File: config.mk
export PLATFORM = asap7
export DESIGN_NAME = pipe_stage
export DESIGN_NICKNAME = d
export VERILOG_FILES = /design/src/rtl/pipe_stage.sv
export SDC_FILE = /design/constraint.sdc
export NUM_CORES = 1
export LEC_CHECK = 0
export BUFFER_PORTS_ARGS = -buffer_cell BUFx4_ASAP7_75t_R
export CAP_MARGIN = 10
export CORE_MARGIN = 1.2
export CORE_UTILIZATION = 60
export CORNER = BC
export CTS_BUF_LIST = BUFx4_ASAP7_75t_R BUFx8_ASAP7_75t_R
export DETAILED_ROUTE_END_ITERATION = 8
export PLACE_DENSITY = 0.84
export SYNTH_ARGS = -nofsm -noshare
export SYNTH_HDL_FRONTEND = slang
export SYNTH_SLANG_ARGS = --single-unit
File: constraint.sdc
# times in ps, capacitances in fF
create_clock -name clk -period 262 [get_ports clk]
set_input_delay 26.2 -clock clk [delete_from_list [all_inputs] [get_ports clk]]
set_output_delay 26.2 -clock clk [all_outputs]
set_load 3 [all_outputs]
File: src/rtl/pipe_stage.sv
// Two-entry skid stage: one cycle accept-to-valid when empty, strict FIFO order, flush squashes and counts.
// Backpressure: in_ready drops when both entries are held or on stall/flush; out_ready low holds data in place.
module pipe_stage #(
  parameter int                DATA_W = 96,
  parameter logic [DATA_W-1:0] BUBBLE = {DATA_W{1'b0}},
  parameter int                CNT_W  = 8
) (
  input  logic              clk,
  input  logic              rst,
  input  logic              in_valid,
  input  logic [DATA_W-1:0] in_data,
  output logic              in_ready,
  output logic              out_valid,
  output logic [DATA_W-1:0] out_data,
  input  logic              out_ready,
  input  logic              stall,
  input  logic              flush,
  output logic [1:0]        occupancy,
  output logic [CNT_W-1:0]  flush_cnt
);

  localparam logic [1:0] ST_EMPTY = 2'd0;
  localparam logic [1:0] ST_ONE   = 2'd1;
  localparam logic [1:0] ST_FULL  = 2'd2;

  localparam logic [CNT_W+1:0] CNT_MAX = {2'b00, {CNT_W{1'b1}}};

  logic [1:0]        state;
  logic [1:0]        state_nxt;
  logic [DATA_W-1:0] main_dat;
  logic [DATA_W-1:0] main_nxt;
  logic [DATA_W-1:0] skid_dat;
  logic [DATA_W-1:0] skid_nxt;
  logic [CNT_W-1:0]  cnt_nxt;
  logic [CNT_W+1:0]  cnt_sum;
  logic              main_vld;
  logic              accept;
  logic              emit;

  assign main_vld  = (state != ST_EMPTY);
  assign in_ready  = (state != ST_FULL) && !stall && !flush;
  assign out_valid = main_vld && !stall && !flush;
  assign out_data  = main_vld ? main_dat : BUBBLE;
  assign accept    = in_valid && in_ready;
  assign emit      = out_valid && out_ready;

  always_comb begin
    occupancy = 2'd0;
    case (state)
      ST_ONE:  occupancy = 2'd1;
      ST_FULL: occupancy = 2'd2;
      default: occupancy = 2'd0;
    endcase
  end

  // Extra headroom bits let the saturation test see the overflow before truncation.
  assign cnt_sum = {2'b00, flush_cnt} + {{CNT_W{1'b0}}, occupancy};

  always_comb begin
    state_nxt = state;
    main_nxt  = main_dat;
    skid_nxt  = skid_dat;
    cnt_nxt   = flush_cnt;
    if (flush) begin
      state_nxt = ST_EMPTY;
      main_nxt  = BUBBLE;
      skid_nxt  = BUBBLE;
      cnt_nxt   = (cnt_sum > CNT_MAX) ? {CNT_W{1'b1}} : cnt_sum[CNT_W-1:0];
    end else if (!stall) begin
      case (state)
        ST_EMPTY: begin
          if (accept) begin
            state_nxt = ST_ONE;
            main_nxt  = in_data;
          end
        end
        ST_ONE: begin
          if (accept && emit) begin
            main_nxt = in_data;
          end else if (accept) begin
            state_nxt = ST_FULL;
            skid_nxt  = in_data;
          end else if (emit) begin
            state_nxt = ST_EMPTY;
            main_nxt  = BUBBLE;
          end
        end
        ST_FULL: begin
          if (emit) begin
            state_nxt = ST_ONE;
            main_nxt  = skid_dat;
            skid_nxt  = BUBBLE;
          end
        end
        default: begin
          state_nxt = ST_EMPTY;
          main_nxt  = BUBBLE;
          skid_nxt  = BUBBLE;
        end
      endcase
    end
  end

  always_ff @(posedge clk or negedge rst) begin
    if (!rst) begin
      state     <= ST_EMPTY;
      main_dat  <= BUBBLE;
      skid_dat  <= BUBBLE;
      flush_cnt <= {CNT_W{1'b0}};
    end else begin
      state     <= state_nxt;
      main_dat  <= main_nxt;
      skid_dat  <= skid_nxt;
      flush_cnt <= cnt_nxt;
    end
  end

endmodule

==> results of run 1 <==
==> layer usage <==
metal,share of wire,GRT usage,wire [um],vias up
M6,0,0,0,0
M7,0,0,0,-
M3,0.51,0.311,2500,1818
M1,-,-,-,5794
M2,0.29,0.331,1410,8714
M4,0.17,0.0331,809,207
M5,0.038,0.0327,186,0
==> timing repair <==
action / 4_1_cts / 5_1_grt
pin swaps: 1 / 3
gates resized for setup: 18 / 12
hold endpoints to repair: 243 / 18
hold buffers: 203 / 18
setup buffers: 3 / 4
gates cloned: 2 / 1
endpoints found under the setup margin: 73 / 83
==> flip-flops by register name (all words and copies together), names as in the netlist <==
register and flops:
main_dat 96, state 2, skid_dat 96, flush_cnt 8
==> placed cells by master (no fill, tap or decap), types with 4 or more instances in the layout <==
cell / netlist / final
OAI21x1: 99 / 99
TIEHIx1: 1 / 202
OA211x2: 98 / 98
BUFx3: 13 / 24
AO21x2: 40 / 41
BUFx4f: 0 / 8
INVx2: 1 / 4
INVx1: 205 / 205
AO32x1: 96 / 96
BUFx8: 0 / 25
AND2x4: 0 / 17
DFFASRHQNx1: 202 / 202
NAND2x1: 7 / 5
OR5x1: 97 / 97
NOR2x1: 100 / 100
BUFx2: 130 / 221
AO21x1: 164 / 163
AND2x2: 103 / 86
BUFx6f: 13 / 18
OA21x2: 4 / 4
BUFx4: 0 / 210
==> cell families (layout without fill, tap and decap cells) <==
kind of cell / count (synthesis) / after routing / synth area share
xor+xnor: 1 / 1 / 0.000879
buf+inv: 363 / 720 / 0.118
fa+ha+maj: 1 / 1 / 0.00112
simple gates: 315 / 315 / 0.167
compound gates: 503 / 503 / 0.293
other cells: 1 / 202 / 0.000240
flops: 202 / 202 / 0.420
==> metrics by stage <==
| step | cells | hold WS (ps) | total power, uW | setup TNS (ps) | setup slack [ps] |
|---|---|---|---|---|---|
| 5_1_grt | 2072 | 0.0533 | 2710 | -81.1 | -7.69 |
| 3_3_place_gp | 1807 | 38.0 | 1640 | 0 | 46.5 |
| 6_report | 2072 | 2.48 | 2640 | -2496 | -63.6 |
| 4_1_cts | 2050 | 0.0269 | 2610 | 0 | 5.29 |
| 3_5_place_dp | 1807 | 38.4 | 1650 | 0 | 43.3 |
| 2_1_floorplan | 1587 | 9.30 | 1440 | 0 | 13.5 |
==> final timing paths <==
path	from	endpoint	slack [ps]	cells past startpoint
max	state[1]$_DFFE_PN0P_	skid_dat[90]$_DFFE_PN0P_	-64	7
min	in_data[21]	main_dat[21]$_DFFE_PN0P_	2	4
max reg2reg	state[1]$_DFFE_PN0P_	skid_dat[90]$_DFFE_PN0P_	-64	7
min reg2reg	skid_dat[64]$_DFFE_PN0P_	skid_dat[64]$_DFFE_PN0P_	38	1
max in group asynchronous	rst	main_dat[95]$_DFFE_PN0P_	176	5
min in group asynchronous	rst	main_dat[37]$_DFFE_PN0P_	12	5
==> area by class of cell <==
type                    count  area [sq um]
clock buffers              32          5.02
clock inverters             3         0.175
fillers                  1349          68.0
inverters                 207          9.10
multi-input cells         820          85.3
flip-flops and latches    202          76.6
well taps                 128          3.73
tie cells                 202          8.84
repair buffers            478          43.7
==> power groups by stage <==
stage	combinational [uW]	clock (uW)	sequential, uW
floorplan	534	0	907
global placement	727	0	911
detailed placement	733	0	913
CTS	813	899	896
global route	866	939	901
finish	836	905	896
==> worst register-to-register path, delay by kind of cell, from the launching register on <==
kind / cells / stage delay, ps
DFF: 1 / 46
buffers and inverters: 4 / 72
AOI/OAI and AO/OA: 3 / 189
==> results.txt, run 1 <==
Largest net degree at the start of global routing: 99
Crit path launch type: flip-flop
Clock network fraction of design power: 0.343
Synth unique cells: 26
Async S/R FF share, synth: 1.00
Comb power frac: 0.317
FP Rows: 64
Design Area, Final: 232 sq um
Diode count: 0
Fin. Hold Viols: 0
MaxCap Viol Count: 0
Longest Clk Path Bufs: 3
WL/cell: 2.36 um
Leakage power: 0.116 uW
Status: complete, but fails checks
Final Max Slew Viols: 0
Crit path buffers/inverters: 4
GRT Resource Usage Total: 0.145
Sw Ratio: 0.345
Synth warn: 1
Initial core utilization: 0.607
DR pass1 iterations: 4
DP HPWL: 2.81 mm
Avg Inst Size Synth: 0.132 sq um
RSZ-0062 raised after global routing: true
Fin Clk Skew: 4.12 ps
Seq/Total Area, Yosys: 0.420
Crit path max-delay family: compound AO/OA/AOI/OAI gates
Pint: 1730 uW
Synthesized instance count: 1386
DIE WIDTH: 19.8 um
Clock latency on the worst-skew pair: 71 ps
Total CTS buffers: 24
Seq pwr share: 0.340
Io pins: 210
Critical path class: reg -> reg
Share of layout cells above drive strength 1: 0.394
Setup crit end kind: flip-flop
Placed Instance Area: 209 sq um
Critical path, cell by cell: BUFx3 > BUFx3 > INVx1 > AOI21x1 > OAI21x1 > BUFx24 > OAI21x1
Critical Path AT: 378 ps
Mapped cell area: 182 sq um
CP Max Fanout: 76
# clock sinks: 202
Final #Nets: 2038
Synth top cells by count: INVx1 (205), DFFASRHQNx1 (202), AO21x1 (164)
Worst Tran Pin Value: 290 ps
Failing checks: negative setup slack
Number of vias per cell: 7.98
Global-route wire length before repair: 7.62 mm
Vias: 16500
Worst setup margin: -63.6 ps
Clock slew at reported path FFs: 12 ps
Drt drc: 0
Clk root buf: BUFx4
Area contributors post-synth: DFFASRHQNx1 (42%), AO21x1 (7.9%), OAI21x1 (6.3%), OA211x2 (6.3%), OR5x1 (6.2%)
Global route total overflow: 0
Die Area: 393 sq um
Final wirelength: 4.90 mm
Peak Freq: 3070 MHz
Most common cell in the netlist: INVx1
I/O Buffers: 209
TritonCTS clock tree: built
Post-DRT Antenna Nets: 0
Core Area: 300 sq um
Routability Congestion: 0.545
Top_reg_cell synth: DFFASRHQNx1
Vias in the first global route: 15200
Slew margin rel.: 0.0929
1st-iter DRT viols: 603
Tcrit/Tclk final: 1.24
Worst IR Drop VDD: 0.00403 V
Area delta synth->final: 27.4%
Yosys reg bits: 202
Final setup fails: 71
H-Tree Depth: 1
Tmin final: 326 ps
Worst min-delay path class: in -> reg
Critical path's largest stage delay: 46 ps
CP Data Required Time: 315 ps
Top cell type's share of synthesized area: 0.420
Slowest cell on crit path: DFFASRHQNx1
Psw: 911 uW
Pwr per Cell Area: 11300 nW/um^2
Top cell type by total area after synthesis: DFFASRHQNx1
Die extent in y: 19.8 um
Final Util: 0.774
Power figures use the tool's default switching activity.
==> run 2, diff against run 1 <==
Settings changed: CORE_UTILIZATION 60 to 40, PLACE_DENSITY 0.84 to not set.
==> run 2 against run 1 <==
  * The flow still finishes with violations (negative setup slack)
  * Clock-buffer cell count rose by 7
  * Clock skew down 0.69 ps
  * Clock power up 12%
  * Non-clock buffer count decreased by 115
  * Critical path type unchanged
  * Largest cell class unchanged
==> results.txt, run 2 (synthesized netlist as in run 1, its figures left out) <==
MaxCap Viol Count: 0 (unchanged)
Regs by FF count: main_dat x96, skid_dat x96, flush_cnt x8
FP Rows: 78 (+22%)
Final Max Slew Viols: 0 (unchanged)
RSZ-0062 raised after global routing: true
Routability Congestion: 0.540 (-0.95%)
Slew margin rel.: 0.477 (+0.384)
Global-route wire length before repair: 7.77 mm (+1.9%)
Cells after DPL: 1845 (+2.1%)
Vias in the first global route: 14200 (-6.8%)
Worst IR Drop VDD: 0.00459 V (+14%)
Core Area: 448 sq um (+49%)
Leakage power: 0.112 uW (-3.7%)
H-Tree Depth: 1 (unchanged)
Clk root buf: BUFx8
Critical path class: reg -> reg
DR pass1 iterations: 4 (unchanged)
Commonest non-fill, non-tap cell in the layout: BUFx4
Fin. Hold Viols: 0 (unchanged)
Io pins: 210 (unchanged)
CP Data Required Time: 309 ps (-6 ps)
# clock sinks: 202 (unchanged)
Total CTS buffers: 25 (+4.2%)
Die extent in y: 23.8 um (+20%)
Largest net degree at the start of global routing: 97 (-2.0%)
DIE WIDTH: 23.8 um (+20%)
WL/cell: 2.59 um (+9.4%)
Number of vias per cell: 7.86 (-1.5%)
M4 routed WL: 567 um (-30%)
Final Util: 0.504 (-0.270)
Worst setup margin: -2.06 ps (+61.5 ps)
Share of layout cells above drive strength 1: 0.357 (-0.0367)
Initial core utilization: 0.407 (-0.200)
Critical Path AT: 311 ps (-68 ps)
Tcrit/Tclk final: 1.01 (-0.235)
Longest Clk Path Bufs: 3 (unchanged)
Final #Nets: 1924 (-5.6%)
DP HPWL: 3.14 mm (+12%)
Fin Clk Skew: 3.43 ps (-0.688 ps)
Clock latency on the worst-skew pair: 62 ps (-8 ps)
Slowest cell on crit path: DFFASRHQNx1
Worst R2R Path Depth: 7 (unchanged)
Reg-to-Reg Start: state[1]$_DFFE_PN0P_
Clock slew at reported path FFs: 12 ps (about the same)
GRT Resource Usage Total: 0.106 (-0.0391)
Tmin final: 264 ps (-61.5 ps)
Worst Tran Pin Value: 167 ps (-123 ps)
Reg2reg end: main_dat[61]$_DFFE_PN0P_
Post-route insts no fill: 1989 (-4.0%)
WL M3: 2.50 mm (about the same)
Diode count: 0 (unchanged)
Critical path, cell by cell: BUFx6f > BUFx3 > BUFx3 > OA211x2 > OAI21x1 > BUFx6f > AO21x2
Status: complete, but fails checks
Post-DRT Antenna Nets: 0 (unchanged)
TritonCTS clock tree: built
Wl on M2: 1.92 mm (+37%)
Final wirelength: 5.15 mm (+5.0%)
Drt drc: 0 (unchanged)
Pwr per Cell Area: 12000 nW/um^2 (+5.7%)
Vias: 15600 (-5.5%)
Area delta synth->final: 23.8%
Failing checks: negative setup slack
CP Max Fanout: 52 (-32%)
Setup crit end kind: flip-flop
Critical path's largest stage delay: 45 ps (about the same)
Peak Freq: 3790 MHz (+23%)
R2r setup slk: -2 ps (+62 ps)
Worst min-delay path class: in -> async
Global route total overflow: 0 (unchanged)
Crit path launch type: flip-flop
Worst Hold Margin: 1.71 ps (-0.769 ps)
1st-iter DRT viols: 447 (-26%)
Die Area: 564 sq um (+43%)
Most frequent cells in the layout: BUFx4 (213), INVx1 (205), DFFASRHQNx1 (202), TIEHIx1 (202), AO21x1 (163)
I/O Buffers: 209 (unchanged)
Final setup fails: 12 (-83%)
run 2: cell types whose count changed in the layout (fill, tap and decap cells not counted), sizes merged:
cell	before	now
BUF	510	402
INV	210	207
run 2: worst max path at each step:
stage / from / end / cells after the start
after floorplan: state[1]$_DFFE_PN0P_ / flush_cnt[6]$_DFFE_PN0P_ / 8
after global placement: flush / flush_cnt[6]$_DFFE_PN0P_ / 6
after detailed placement: flush / flush_cnt[6]$_DFFE_PN0P_ / 6
after CTS: state[0]$_DFFE_PN0P_ / out_data[39] / 5
after global routing: state[0]$_DFFE_PN0P_ / out_data[83] / 5
final: state[1]$_DFFE_PN0P_ / main_dat[61]$_DFFE_PN0P_ / 7
run 2: cell type report:
class                      instances  area, sq um
tie                              202         8.84
multi-input combinational        820         84.9
fill                            2397          222
inverter                         207         9.10
clock buffer                      39         6.09
tap                              156         4.55
timing repair buffer             363         35.8
sequential                       202         76.6
run 2: layer usage:
metal | vias to the layer above | part of all wire | global-route usage
M7 | - | 0 | 0
M6 | 0 | 0 | 0
M5 | 0 | 0.031 | 0.0222
M4 | 153 | 0.11 | 0.0278
M3 | 1085 | 0.49 | 0.217
M2 | 8819 | 0.37 | 0.252
M1 | 5569 | - | -
run 2: power breakdown:
part	total (uW)	switching (uW)	internal (uW)
Combinational	803	439	364
Sequential	895	45.4	850
Clock	1010	424	586
run 2: metrics by stage:
| stage | TNS, ps | cell area (sq um) | setup slack, ps | power [uW] |
|---|---|---|---|---|
| 2_1_floorplan | 0 | 191 | 13.5 | 1440 |
| 3_3_place_gp | 0 | 211 | 37.6 | 1670 |
| 3_5_place_dp | 0 | 211 | 37.8 | 1670 |
| 4_1_cts | 0 | 224 | 6.18 | 2700 |
| 5_1_grt | -149 | 226 | -5.92 | 2800 |
| 6_report | -15.6 | 226 | -2.06 | 2710 |
run 2: what timing repair did:
item                                    in CTS  in global routing
pin swaps                                    0                  1
hold buffers                                99                  1
setup buffers                                3                  1
resized for setup                            5                 23
endpoints found under the hold margin      236                  1
endpoints found under the setup margin      70                 46
gates cloned                                 0                  1
run 2: worst max-delay path: cells and delay by family (launching register included):
family | cells | cell delay [ps]
AO/OA/AOI/OAI | 3 | 80
buffers and inverters | 4 | 74
flip-flops | 1 | 45
